--- src/rtl/sdram_cmd_pkg.sv ---
// Shared types and encodings for the per-channel SDRAM command sequencer.
// Commands are packed as {cs_, ras_, cas_, we_}, all active-low.
package sdram_cmd_pkg;

    localparam int ADRS_W = 12;
    localparam int BA_W   = 2;
    localparam int COL_W  = 9;
    localparam int BE_W   = 8;
    localparam int A10    = 10;

    localparam logic [3:0] CMD_NOP   = 4'b0111;
    localparam logic [3:0] CMD_ACT   = 4'b0011;
    localparam logic [3:0] CMD_READ  = 4'b0101;
    localparam logic [3:0] CMD_WRITE = 4'b0100;
    localparam logic [3:0] CMD_PRE   = 4'b0010;
    localparam logic [3:0] CMD_REF   = 4'b0001;
    localparam logic [3:0] CMD_MRS   = 4'b0000;

    typedef enum logic [3:0] {
        ST_INIT_WAIT,
        ST_INIT_PRE,
        ST_INIT_REF1,
        ST_INIT_REF2,
        ST_INIT_MRS,
        ST_IDLE,
        ST_ACT,
        ST_RW,
        ST_PRE,
        ST_REF,
        ST_WAIT
    } state_t;

    // Request fields held from acceptance until the column command is issued.
    typedef struct packed {
        logic             write;
        logic [BA_W-1:0]  bank;
        logic [COL_W-1:0] col;
        logic [BE_W-1:0]  be;
    } req_t;

endpackage

--- src/rtl/sdram_refresh_timer.sv ---
// Refresh interval timer: free-running down-counter once enabled, with a
// sticky pending flag that the sequencer clears when it issues REF.
module sdram_refresh_timer
    import sdram_cmd_pkg::*;
#(
    parameter int T_REF = 780
) (
    input  logic clk,
    input  logic rst,
    input  logic enable,
    input  logic clear,
    output logic ref_pending,
    output logic ref_due
);

    localparam int RW = (T_REF > 2) ? $clog2(T_REF) : 1;

    logic [RW-1:0] cnt;

    // Counter is at zero this cycle; pending becomes visible next cycle.
    assign ref_due = enable && (cnt == '0);

    always_ff @(posedge clk) begin
        if (rst) begin
            cnt         <= RW'(T_REF - 1);
            ref_pending <= 1'b0;
        end else begin
            if (!enable || ref_due)
                cnt <= RW'(T_REF - 1);
            else
                cnt <= cnt - RW'(1);

            if (ref_due)
                ref_pending <= 1'b1;
            else if (clear)
                ref_pending <= 1'b0;
        end
    end

endmodule

--- src/rtl/sdram_cmd_seq.sv ---
// Closed-page SDRAM command sequencer for one channel: power-up init,
// single-beat read/write as ACT -> RD/WR -> PRE-all, and periodic auto-refresh.
module sdram_cmd_seq
    import sdram_cmd_pkg::*;
#(
    parameter int               T_INIT   = 200,
    parameter int               T_RCD    = 2,
    parameter int               T_RP     = 2,
    parameter int               T_RFC    = 7,
    parameter int               T_WR     = 2,
    parameter int               CAS_LAT  = 2,
    parameter int               T_REF    = 780,
    parameter logic [ADRS_W-1:0] MODE_REG = 12'h022
) (
    input  logic              sd_clk,
    input  logic              sd_rst,
    input  logic              req_valid,
    output logic              req_ready,
    input  logic              req_write,
    input  logic [BA_W-1:0]   req_bank,
    input  logic [ADRS_W-1:0] req_row,
    input  logic [COL_W-1:0]  req_col,
    input  logic [BE_W-1:0]   req_be,
    output logic              init_done,
    output logic              rd_valid,
    output logic [ADRS_W-1:0] c0_sd_adrs,
    output logic [BA_W-1:0]   c0_sd_ba,
    output logic [BE_W-1:0]   c0_sd_dqm_,
    output logic              sd_cs_,
    output logic              sd_ras_,
    output logic              sd_cas_,
    output logic              sd_we_
);

    localparam int CW = $clog2(T_INIT + T_RFC + T_RCD + T_WR + T_RP + 2);

    state_t            state, nxt_state, ret, nxt_ret;
    logic [CW-1:0]     cnt, nxt_cnt;
    req_t              rq;
    logic              accept;
    logic              leave;
    int                gap;
    state_t            tgt;

    logic [3:0]        cmd_q, nxt_cmd;
    logic [ADRS_W-1:0] nxt_adrs;
    logic [BA_W-1:0]   nxt_ba;
    logic [BE_W-1:0]   nxt_dqm;
    logic              nxt_ready, nxt_init_done;
    logic [CAS_LAT-1:0] rd_pipe;

    logic ref_pending, ref_due, ref_clear;

    // Gaps of one go straight to the target; longer gaps park in WAIT,
    // which hands over to the target when its counter hits zero.
    function automatic state_t gap_state(input int t, input state_t s);
        return (t <= 1) ? s : ST_WAIT;
    endfunction

    function automatic logic [CW-1:0] gap_cnt(input int t);
        return (t >= 2) ? CW'(t - 2) : '0;
    endfunction

    sdram_refresh_timer #(
        .T_REF(T_REF)
    ) u_ref (
        .clk        (sd_clk),
        .rst        (sd_rst),
        .enable     (init_done),
        .clear      (ref_clear),
        .ref_pending(ref_pending),
        .ref_due    (ref_due)
    );

    always_comb begin
        nxt_state = state;
        nxt_cnt   = cnt;
        nxt_ret   = ret;
        accept    = 1'b0;
        leave     = 1'b0;
        gap       = 1;
        tgt       = ST_IDLE;

        case (state)
            ST_INIT_WAIT: begin
                if (cnt == '0) nxt_state = ST_INIT_PRE;
                else           nxt_cnt   = cnt - CW'(1);
            end
            ST_INIT_PRE:  begin leave = 1'b1; gap = T_RP;  tgt = ST_INIT_REF1; end
            ST_INIT_REF1: begin leave = 1'b1; gap = T_RFC; tgt = ST_INIT_REF2; end
            ST_INIT_REF2: begin leave = 1'b1; gap = T_RFC; tgt = ST_INIT_MRS;  end
            ST_INIT_MRS:  begin leave = 1'b1; gap = 2;     tgt = ST_IDLE;      end
            ST_IDLE: begin
                if (ref_pending) begin
                    nxt_state = ST_REF;
                end else if (req_valid && req_ready) begin
                    accept    = 1'b1;
                    nxt_state = ST_ACT;
                end
            end
            ST_ACT: begin leave = 1'b1; gap = T_RCD; tgt = ST_RW; end
            ST_RW:  begin leave = 1'b1; gap = rq.write ? T_WR : 1; tgt = ST_PRE; end
            ST_PRE: begin leave = 1'b1; gap = T_RP;  tgt = ST_IDLE; end
            ST_REF: begin leave = 1'b1; gap = T_RFC; tgt = ST_IDLE; end
            ST_WAIT: begin
                if (cnt == '0) nxt_state = ret;
                else           nxt_cnt   = cnt - CW'(1);
            end
            default: nxt_state = ST_INIT_WAIT;
        endcase

        if (leave) begin
            nxt_state = gap_state(gap, tgt);
            nxt_cnt   = gap_cnt(gap);
            nxt_ret   = tgt;
        end
    end

    // Pin values are decoded from the state being entered, so the command
    // appears in the same cycle the FSM occupies its command state.
    always_comb begin
        nxt_cmd  = CMD_NOP;
        nxt_adrs = '0;
        nxt_ba   = '0;
        nxt_dqm  = '1;
        case (nxt_state)
            ST_INIT_PRE, ST_PRE: begin
                nxt_cmd       = CMD_PRE;
                nxt_adrs[A10] = 1'b1;
            end
            ST_INIT_REF1, ST_INIT_REF2, ST_REF: nxt_cmd = CMD_REF;
            ST_INIT_MRS: begin
                nxt_cmd  = CMD_MRS;
                nxt_adrs = MODE_REG;
            end
            ST_ACT: begin
                nxt_cmd  = CMD_ACT;
                nxt_adrs = req_row;
                nxt_ba   = req_bank;
            end
            ST_RW: begin
                nxt_cmd  = rq.write ? CMD_WRITE : CMD_READ;
                nxt_adrs = {{(ADRS_W - COL_W){1'b0}}, rq.col};
                nxt_ba   = rq.bank;
                nxt_dqm  = ~rq.be;
            end
            default: ;
        endcase
    end

    assign ref_clear     = (nxt_state == ST_REF);
    assign nxt_init_done = init_done || (nxt_state == ST_IDLE);
    // Hold off requests one cycle early when the refresh counter is expiring.
    assign nxt_ready     = (nxt_state == ST_IDLE) && !ref_pending && !ref_due;

    always_ff @(posedge sd_clk) begin
        if (sd_rst) begin
            state      <= ST_INIT_WAIT;
            cnt        <= CW'(T_INIT - 1);
            ret        <= ST_IDLE;
            rq         <= '0;
            cmd_q      <= CMD_NOP;
            c0_sd_adrs <= '0;
            c0_sd_ba   <= '0;
            c0_sd_dqm_ <= '1;
            req_ready  <= 1'b0;
            init_done  <= 1'b0;
            rd_pipe    <= '0;
        end else begin
            state      <= nxt_state;
            cnt        <= nxt_cnt;
            ret        <= nxt_ret;
            if (accept)
                rq <= {req_write, req_bank, req_col, req_be};
            cmd_q      <= nxt_cmd;
            c0_sd_adrs <= nxt_adrs;
            c0_sd_ba   <= nxt_ba;
            c0_sd_dqm_ <= nxt_dqm;
            req_ready  <= nxt_ready;
            init_done  <= nxt_init_done;
            rd_pipe[0] <= (cmd_q == CMD_READ);
            for (int i = 1; i < CAS_LAT; i++)
                rd_pipe[i] <= rd_pipe[i-1];
        end
    end

    assign {sd_cs_, sd_ras_, sd_cas_, sd_we_} = cmd_q;
    assign rd_valid = rd_pipe[CAS_LAT-1];

endmodule
--- config.mk ---
export PLATFORM = ihp-sg13g2
export DESIGN_NAME = sdram_cmd_seq
export DESIGN_NICKNAME = d
export VERILOG_FILES = /design/src/rtl/sdram_cmd_pkg.sv /design/src/rtl/sdram_refresh_timer.sv /design/src/rtl/sdram_cmd_seq.sv
export SDC_FILE = /design/constraint.sdc
export NUM_CORES = 1
export LEC_CHECK = 0
export BUFFER_PORTS_ARGS = -buffer_cell sg13g2_buf_2
export CAP_MARGIN = 40
export CORE_ASPECT_RATIO = 0.5
export CORE_MARGIN = 20
export CORE_UTILIZATION = 35
export DETAILED_ROUTE_END_ITERATION = 12
export PLACE_DENSITY = 0.52
export RECOVER_POWER = 50
export SYNTH_ARGS = -nofsm -noshare
export SYNTH_HDL_FRONTEND = slang
export SYNTH_SLANG_ARGS = --single-unit
export TNS_END_PERCENT = 5
--- constraint.sdc ---
create_clock -name sd_clk -period 2.4 [get_ports sd_clk]
set_input_delay 0.48 -clock sd_clk [delete_from_list [all_inputs] [get_ports sd_clk]]
set_output_delay 0.48 -clock sd_clk [all_outputs]
set_load 0.02 [all_outputs]
==> summary.txt, run 1 <==
R2r startpoint: cnt[3]$_SDFFE_PP0P_
VDD IR max: 5.60 mV
Clock Tree Root: buf_8
Most frequent cell after synthesis: nand2_1
Clock-pin slew on the worst setup and hold paths: 0.03 ns
Final Core Density: 47.5%
Synth Cell Area: 6560 um^2
Ports: 64
Critical path fanouts, max: 8
Largest area contributor in the netlist: dfrbpq_1
Critical path type: reg -> reg
Pint: 2.92 mW
Global-route wire length before repair: 19600 um
Ratio of cells with drive above 1 in the final layout: 12.0%
Reg2reg end: c0_sd_adrs[2]$_SDFF_PP0_
Number of vias per cell: 5.19
Sink Count: 76
Die Area: 32000 um^2
CTS tree: done
CP startpoint kind: flip-flop
Failing checks: max-fanout violations
Routed vias: 2816
Switching Share: 19.2%
Static Leakage: 613 nW
Rows: 24
Synth Flop Type: dfrbpq_1
Antenna violations before repair: 0
Fin cells: 543
GRT overflow: 0
CORE AREA: 17500 um^2
Hold WC Path Type: reg -> reg
Post-synth top area share: 56.7%
Vias in the first global route: 3082
Total power: 3.61 mW
Drt drc: 0
GR Util All Layers: 5.39%
First-pass DRT Iterations: 4
Detailed Route WL: 12300 um
Chip Width: 234 um
Postcts setup bufs: 0
Detailed placement HPWL: 9490 um
Final #Nets: 576
Final period utilization: 74.3%
Setup WS pre-CTS: 0.530 ns
DR iter-0 viols: 112
Psw: 695 uW
Clock power share: 39.5%
Setup_tns: 0 ns
Sequential Power Share: 49.9%
Yosys warnings: 1
R2R Setup Slk: 0.62 ns
Antenna diodes: 0
N_taps: 0
CTS Buffer Depth: 2
Crit end category: flip-flop
Worst EP required: 2.57 ns
CTS H-tree lvls: 4
Hold Path End: c0_sd_dqm_[4]$_SDFF_PP1_
#FFs+latches synth: 76
GP Congestion: 0.483
WL/cell: 22.6 um
Seq/Total Area, Yosys: 56.7%
Gate power share: 10.5%
Post-placement cell count: 522
Post-route setup slack: 0.616 ns
Crit path DAT: 1.96 ns
Endpoints failing setup: 0
Most frequent cells after synthesis: nand2_1 (86), dfrbpq_1 (76), a21oi_1 (37), nor2_1 (22), o21ai_1 (20)
Effective utilization at floorplan: 37.4%
Post_cts resized: 0
Avg Cell Area, Syn: 17.1 um^2
Hold path depth: 1
Rel. slew slack: 81.0%
PwrDens: 433 nW/um^2
Max-fanout violation count: 1
Yosys cell types: 37
Largest net degree at the start of global routing: 17
Slew @ Worst Pin: 0.476 ns
Tmin final: 1.78 ns
Die height: 137 um
Post-CTS Hold Buffers: 0
Min-delay src: rq[4]$_SDFFE_PP0P_
P&R area growth vs syn: 27.0%
I/O Buffers: 62
FMAX: 0.561 GHz
Post-Syn Instances: 384
Synth top area cells: dfrbpq_1 (57%), nand2_1 (9.5%), a21oi_1 (5.1%)
Unrepaired setup endpoints after global routing: no
Final ANT Viol Nets: 0
Worst-skew pair later-pin latency: 0.30 ns
Reg2reg path depth: 6
Worst Skew: 0.00621 ns
Status: finished with violations
Maxcap violations: 0
Total CTS buffers: 17
Final Max Slew Viols: 0
Hold Fails Final Rpt: 0
Filler cells: 1057
[flip-flops by register name, indices dropped and copies added, names as in the netlist]
signal,flops
u_ref.cnt,10
rd_pipe,2
c0_sd_adrs,12
state,4
ret,4
c0_sd_ba,2
c0_sd_dqm_,8
cnt,8
rq,20
cmd_q,3
init_done,1
req_ready,1
u_ref.ref_pending,1
[routing by layer]
| layer | track usage [%] | wire length [um] |
|---|---|---|
| Metal3 | 8.87 | 5410 |
| Metal5 | 0 | 0 |
| Metal4 | 0.0406 | 63 |
| Metal2 | 13.1 | 6790 |
[cells in the final DEF (no fill, tap or decap), drive strengths merged, types with 4 or more instances in the layout]
cell type,instances
nand2,86
and2,4
nand2b,8
buf,102
tiehi,76
o21ai,20
nor4,6
dfrbpq,76
or3,4
nand3b,9
nor3,10
nor2,22
a21o,6
inv,18
a21oi,46
nor2b,7
or2,7
a221oi,4
nand3,10
[metrics by stage]
| stage | hold WS, ns | area [um^2] |
|---|---|---|
| floorplan | 0.239 | 7110 |
| global placement | 0.247 | 7640 |
| detailed placement | 0.248 | 7640 |
| CTS | 0.255 | 8410 |
| global route | 0.264 | 8340 |
| finish | 0.252 | 8340 |
[how the worst max path moves through the flow]
stage,depth (start not counted),to,from,slack [ns]
after floorplan,8,c0_sd_adrs[11]$_SDFF_PP0_,cnt[3]$_SDFFE_PP0P_,1.05
after global placement,7,c0_sd_adrs[11]$_SDFF_PP0_,req_valid,0.59
after detailed placement,7,c0_sd_adrs[2]$_SDFF_PP0_,req_valid,0.53
after CTS,6,c0_sd_adrs[2]$_SDFF_PP0_,cnt[3]$_SDFFE_PP0P_,0.55
after global routing,7,c0_sd_adrs[6]$_SDFF_PP0_,state[2]$_SDFF_PP0_,0.40
final,6,c0_sd_adrs[2]$_SDFF_PP0_,cnt[3]$_SDFFE_PP0P_,0.62
[critical path, stage by stage (launching register included)]
cell	delay, ns
dfrbpq_1	0.22
nor4_2	0.25
nand3b_1	0.16
a221oi_1	0.44
or2_1	0.29
buf_1	0.24
a21oi_2	0.06
[final cells by class]
cell class	instances	area, um^2	area share [%]
Multi-Input combinational cell	270	2530	30.4
Clock inverter	4	21.8	0.261
Tie cell	77	559	6.70
Inverter	14	76.2	0.914
Timing Repair Buffer	85	677	8.12
Clock buffer	17	749	8.99
Sequential cell	76	3720	44.6
[power by group through the flow]
stage	clock, mW	sequential (mW)	combinational (mW)
after floorplan	0	1.82	0.283
after global placement	0	1.82	0.387
after detailed placement	0	1.82	0.385
after CTS	1.46	1.80	0.387
after global routing	1.51	1.81	0.433
final	1.43	1.80	0.381
[cells by family (layout without fill, tap and decap cells)]
group                     after synthesis  after routing  synth area share, %
AOI/OAI and AO/OA                      79             79                 12.4
xor gates and xnor gates                6              6                 1.33
buffers and inverters                  36            120                 4.20
DFF                                    76             76                 56.7
muxes                                   1              1                0.276
other                                   2             77                0.221
and+or+nand+nor                       184            184                 24.8
(Power assumes the default switching activity.)
==> run 2, diff against run 1 <==
==> constraint.sdc (replaced) <==
create_clock -name sd_clk -period 1.78 [get_ports sd_clk]
set_input_delay 0.356 -clock sd_clk [delete_from_list [all_inputs] [get_ports sd_clk]]
set_output_delay 0.356 -clock sd_clk [all_outputs]
set_load 0.02 [all_outputs]
==> summary.txt, run 2 (synthesized netlist as in run 1, its figures left out) <==
Hold WC Path Type: in -> reg
Vias in the first global route: 3060 (-0.71%)
Rel. slew slack: 86.2% (+5.2 points)
Crit end category: flip-flop
Max reg flops: 20 (unchanged)
DR iter-0 viols: 158 (+41%)
Static Leakage: 610 nW (-0.55%)
Ports: 64 (unchanged)
Antenna violations before repair: 0 (unchanged)
Effective utilization at floorplan: 37.4% (unchanged)
Worst-skew pair later-pin latency: 0.29 ns (about the same)
Setup_tns: 0 ns (unchanged)
Failing checks: max-fanout violations
Largest regs: rq x20, c0_sd_adrs x12, u_ref.cnt x10
Clock-pin slew on the worst setup and hold paths: 0.03 ns (about the same)
I/O Buffers: 62 (unchanged)
Status: finished with violations
Final period utilization: 89.1% (+15 points)
Post_cts resized: 0 (unchanged)
DR WL Metal3: 5360 um (-0.91%)
Filler cells: 1070 (+1.2%)
N_taps: 0 (unchanged)
Clock Tree Root: buf_8
Largest net degree at the start of global routing: 17 (unchanged)
Maxcap violations: 0 (unchanged)
Unrepaired setup endpoints after global routing: no
Commonest non-fill, non-tap cell in the layout: nand2_1
Final #Nets: 583 (+1.2%)
Detailed placement HPWL: 9440 um (-0.51%)
Rows: 24 (unchanged)
Layout Cell Area excl Fill: 8400 um^2 (+0.70%)
Number of vias per cell: 5.23 (+0.90%)
VDD IR max: 25.0 mV (+350%)
Global-route wire length before repair: 19300 um (-1.9%)
Tmin final: 1.59 ns (-0.198 ns)
P&R area growth vs syn: 27.9%
Critical path type: reg -> reg
WL/cell: 22.1 um (-2.3%)
Ratio of cells with drive above 1 in the final layout: 12.5% (+0.57 points)
Reg with most FFs: rq
Most frequent cells in the layout: nand2_1 (86), dfrbpq_1 (76), tiehi (76), buf_1 (55)
Total CTS buffers: 17 (unchanged)
Die height: 137 um (unchanged)
Sink Count: 76 (unchanged)
Drt drc: 0 (unchanged)
First-pass DRT Iterations: 4 (unchanged)
CTS H-tree lvls: 4 (unchanged)
CORE AREA: 17500 um^2 (unchanged)
CTS Buffer Depth: 2 (unchanged)
Worst Skew: 0.00435 ns (-0.00186 ns)
Crit path DAT: 1.76 ns (-0.20 ns)
CTS tree: done
Die Area: 32000 um^2 (unchanged)
PwrDens: 583 nW/um^2 (+34%)
FMAX: 0.631 GHz (+12%)
Hold Fails Final Rpt: 0 (unchanged)
Final ANT Viol Nets: 0 (unchanged)
GP Congestion: 0.482 (-0.10%)
Metal2 wire length: 6670 um (-1.8%)
Slew @ Worst Pin: 0.346 ns (-0.130 ns)
Max-fanout violation count: 1 (unchanged)
DP Area: 7690 um^2 (+0.64%)
WL Metal4: 107 um (+70%)
Final Core Density: 47.8% (+0.33 points)
Endpoints failing setup: 0 (unchanged)
Final Max Slew Viols: 0 (unchanged)
Routed vias: 2878 (+2.2%)
GRT overflow: 0 (unchanged)
Critical path fanouts, max: 7 (-1)
Worst EP required: 1.96 ns (-0.61 ns)
Detailed Route WL: 12100 um (-1.1%)
CP startpoint kind: flip-flop
Antenna diodes: 0 (unchanged)
GR Util All Layers: 5.23% (-0.16 points)
Chip Width: 234 um (unchanged)
run 2: worst paths after layout:
| path | slack [ns] | cells after the start | from | end |
|---|---|---|---|---|
| worst max-delay path | 0.19 | 6 | u_ref.cnt[0]$_SDFF_PP1_ | u_ref.cnt[3]$_SDFF_PP1_ |
| worst min-delay path | 0.22 | 3 | req_row[11] | c0_sd_adrs[11]$_SDFF_PP0_ |
| worst max register to register | 0.19 | 6 | u_ref.cnt[0]$_SDFF_PP1_ | u_ref.cnt[3]$_SDFF_PP1_ |
| worst min register to register | 0.25 | 1 | rd_pipe[0]$_SDFF_PP0_ | rd_pipe[1]$_SDFF_PP0_ |
run 2: layout make-up:
type                       count  area, um^2  area share (%)
clock buffer                  17         749            8.92
tie                           77         559            6.66
multi-input combinational    270        2530            30.2
clock inverter                 4        21.8           0.259
timing repair buffer          92         735            8.75
inverter                      14        76.2           0.908
sequential                    76        3720            44.3
run 2: what timing repair did:
item,CTS,global route
endpoints found under the setup margin,0,5
hold buffers,0,0
setup buffers,0,1
run 2: critical path, stage by stage (launching register included):
cell and delay (ns):
dfrbpq_1 0.21, nor4_1 0.26, nand2b_1 0.21, or4_1 0.25, nor3_1 0.21, nand2b_1 0.21
or3_1 0.12
run 2: power breakdown:
group,internal [mW],total [mW],switching (mW)
registers,2.38,2.43,0.0495
logic,0.221,0.541,0.320
clock network,1.35,1.92,0.570
run 2: layer usage:
metal / track usage (%) / share of wire [%] / up-vias
Metal2: 12.8 / 55 / 1251
Metal1: - / - / 1611
Metal5: 0 / 0 / -
Metal3: 8.57 / 44 / 16
Metal4: 0 / 0.88 / 0
run 2: stage by stage:
stage | hold WS (ns) | worst slack (ns) | power [mW] | std cells
after floorplan | 0.239 | 0.426 | 2.83 | 459
after global placement | 0.247 | 0.226 | 2.99 | 528
after detailed placement | 0.252 | 0.163 | 2.99 | 528
after CTS | 0.205 | 0.133 | 4.94 | 549
after global routing | 0.195 | 0.0473 | 5.08 | 550
final | 0.224 | 0.194 | 4.89 | 550
==> run 3, diff against run 2 <==
--- a/config.mk
+++ b/config.mk
@@ -6,12 +6,12 @@
 export NUM_CORES = 1
 export LEC_CHECK = 0
 export BUFFER_PORTS_ARGS = -buffer_cell sg13g2_buf_2
-export CAP_MARGIN = 40
+export CAP_MARGIN = 25
 export CORE_ASPECT_RATIO = 0.5
 export CORE_MARGIN = 20
-export CORE_UTILIZATION = 35
+export CORE_UTILIZATION = 41
 export DETAILED_ROUTE_END_ITERATION = 12
-export PLACE_DENSITY = 0.52
+export PLACE_DENSITY = 0.59
 export RECOVER_POWER = 50
 export SYNTH_ARGS = -nofsm -noshare
 export SYNTH_HDL_FRONTEND = slang
==> summary.txt, run 3 (synthesized netlist as in run 1, its figures left out) <==
Worst EP required: 1.95 ns (about the same)
Antenna diodes: 0 (unchanged)
Final ANT Viol Nets: 0 (unchanged)
Top Usage Layer GRT: Metal2
Metal4 usage: 0% (unchanged)
Postcts setup bufs: 0 (unchanged)
GRT overflow: 0 (unchanged)
Crit path DAT: 1.76 ns (about the same)
Metal2 Use GR: 14.9% (+2.1 points)
GP Congestion: 0.482 (about the same)
CP startpoint kind: flip-flop
Slew @ Worst Pin: 0.332 ns (-0.0149 ns)
Final period utilization: 89.3% (+0.24 points)
First-pass DRT Iterations: 4 (unchanged)
Filler cells: 837 (-22%)
Post_cts resized: 0 (unchanged)
CTS Buffer Depth: 2 (unchanged)
Commonest non-fill, non-tap cell in the layout: nand2_1
Drt drc: 0 (unchanged)
Final Max Slew Viols: 0 (unchanged)
CP max stage delay: 0.27 ns (about the same)
PwrDens: 579 nW/um^2 (-0.67%)
VDD IR max: 15.6 mV (-38%)
Largest regs: rq x20, c0_sd_adrs x12, u_ref.cnt x10
Reg with most FFs: rq
Cell chain of the critical path: buf_1, or2_1, a21oi_1, a21oi_1, buf_1, buf_1, nand2_1, a21oi_2
Hold Fails Final Rpt: 0 (unchanged)
Final #Nets: 582 (-0.17%)
Clock Tree Root: buf_8
Number of vias per cell: 5.22 (-0.24%)
Tmin final: 1.59 ns (+0.00435 ns)
P&R area growth vs syn: 28.1%
N_taps: 0 (unchanged)
I/O Buffers: 62 (unchanged)
Sink Count: 76 (unchanged)
Ports: 64 (unchanged)
Worst Skew: 0.00683 ns (+0.00248 ns)
Largest net degree at the start of global routing: 17 (unchanged)
Buf/Inv on CP: 3 (+3)
Effective utilization at floorplan: 44.2% (+6.8 points)
CORE AREA: 14800 um^2 (-15%)
CTS tree: done
Multi-input gate area: 2540 um^2 (+0.29%)
Chip Width: 219 um (-6.3%)
Max-fanout violation count: 1 (unchanged)
Hold WC Path Type: in -> reg
Rows: 22 (-8.3%)
Maxcap violations: 0 (unchanged)
Post-CTS Hold Buffers: 0 (unchanged)
WL/cell: 21.1 um (-4.5%)
CP max stage cell: dfrbpq_1
Hold Slack: 0.214 ns (-0.0100 ns)
Vias in the first global route: 3059 (-0.033%)
Rel. slew slack: 86.8% (+0.59 points)
Unrepaired setup endpoints after global routing: no
DR iter-0 viols: 102 (-35%)
Endpoints failing setup: 0 (unchanged)
GR Util All Layers: 5.86% (+0.63 points)
Static Leakage: 442 nW (-27%)
Die height: 129 um (-5.4%)
Antenna violations before repair: 0 (unchanged)
Crit path max-delay family: buffers and inverters
Global-route wire length before repair: 18800 um (-2.4%)
Worst-skew pair later-pin latency: 0.29 ns (about the same)
Metal3 Use GR: 9.33% (+0.76 points)
Most frequent CP cell: buf_1
Routed vias: 2866 (-0.42%)
Setup_tns: 0 ns (unchanged)
Detailed placement HPWL: 8980 um (-4.9%)
Total CTS buffers: 17 (unchanged)
FMAX: 0.629 GHz (-0.27%)
Failing checks: max-fanout violations
Detailed Route WL: 11600 um (-4.7%)
Crit end category: flip-flop
Ratio of cells with drive above 1 in the final layout: 12.6% (+0.023 points)
Critical path fanouts, max: 8 (+1)
Register area: 3720 um^2 (unchanged)
Status: finished with violations
Most frequent cells in the layout: nand2_1 (86), dfrbpq_1 (76), tiehi (76), buf_1 (56), a21oi_1 (37)
Die Area: 28300 um^2 (-11%)
CTS H-tree lvls: 4 (unchanged)
Clock-pin slew on the worst setup and hold paths: 0.03 ns (about the same)
Max reg flops: 20 (unchanged)
Critical path type: reg -> reg
-- run 3: worst paths after layout --
check,start,endpoint,slack (ns),cells past startpoint
worst max-delay path,state[3]$_SDFF_PP0_,c0_sd_adrs[3]$_SDFF_PP0_,0.19,8
worst min register to register,rq[2]$_SDFFE_PP0P_,c0_sd_dqm_[2]$_SDFF_PP1_,0.25,1
worst max register to register,state[3]$_SDFF_PP0_,c0_sd_adrs[3]$_SDFF_PP0_,0.19,8
worst min-delay path,req_row[9],c0_sd_adrs[9]$_SDFF_PP0_,0.21,3
-- run 3: per-layer routing --
layer / share of wire [%] / vias to the layer above / wire length, um
Metal3: 43 / 17 / 4930
Metal5: 0 / - / 0
Metal2: 57 / 1238 / 6570
Metal1: - / 1611 / -
Metal4: 0.54 / 0 / 63
-- run 3: tightest hold or removal path, stage by stage --
cell and delay (ns):
buf_2 0.06, inv_1 0.03, nor3_1 0.03
-- run 3: through the flow --
| stage | worst slack, ns | cell area (um^2) | total power [mW] | cells | utilization [%] |
|---|---|---|---|---|---|
| floorplan | 0.426 | 7110 | 2.83 | 459 | - |
| global placement | 0.162 | 7690 | 2.97 | 526 | 51.8 |
| detailed placement | 0.0883 | 7690 | 2.98 | 526 | 51.8 |
| CTS | 0.0749 | 8460 | 4.90 | 547 | 57.0 |
| global route | 0.0158 | 8410 | 5.05 | 549 | 56.6 |
| finish | 0.190 | 8410 | 4.87 | 549 | 56.6 |
-- run 3: cell type report --
cell class              count  share of cell area, %
repair buffers             91                   8.78
clock inverters             4                  0.259
clock buffers              17                   8.91
inverters                  14                  0.928
multi-input cells         270                   30.2
tie cells                  77                   6.65
flip-flops and latches     76                   44.3
-- run 3: power by group --
part / switching, mW / total [mW] / internal [mW]
clock network: 0.557 / 1.91 / 1.35
logic: 0.310 / 0.525 / 0.215
registers: 0.0533 / 2.44 / 2.38
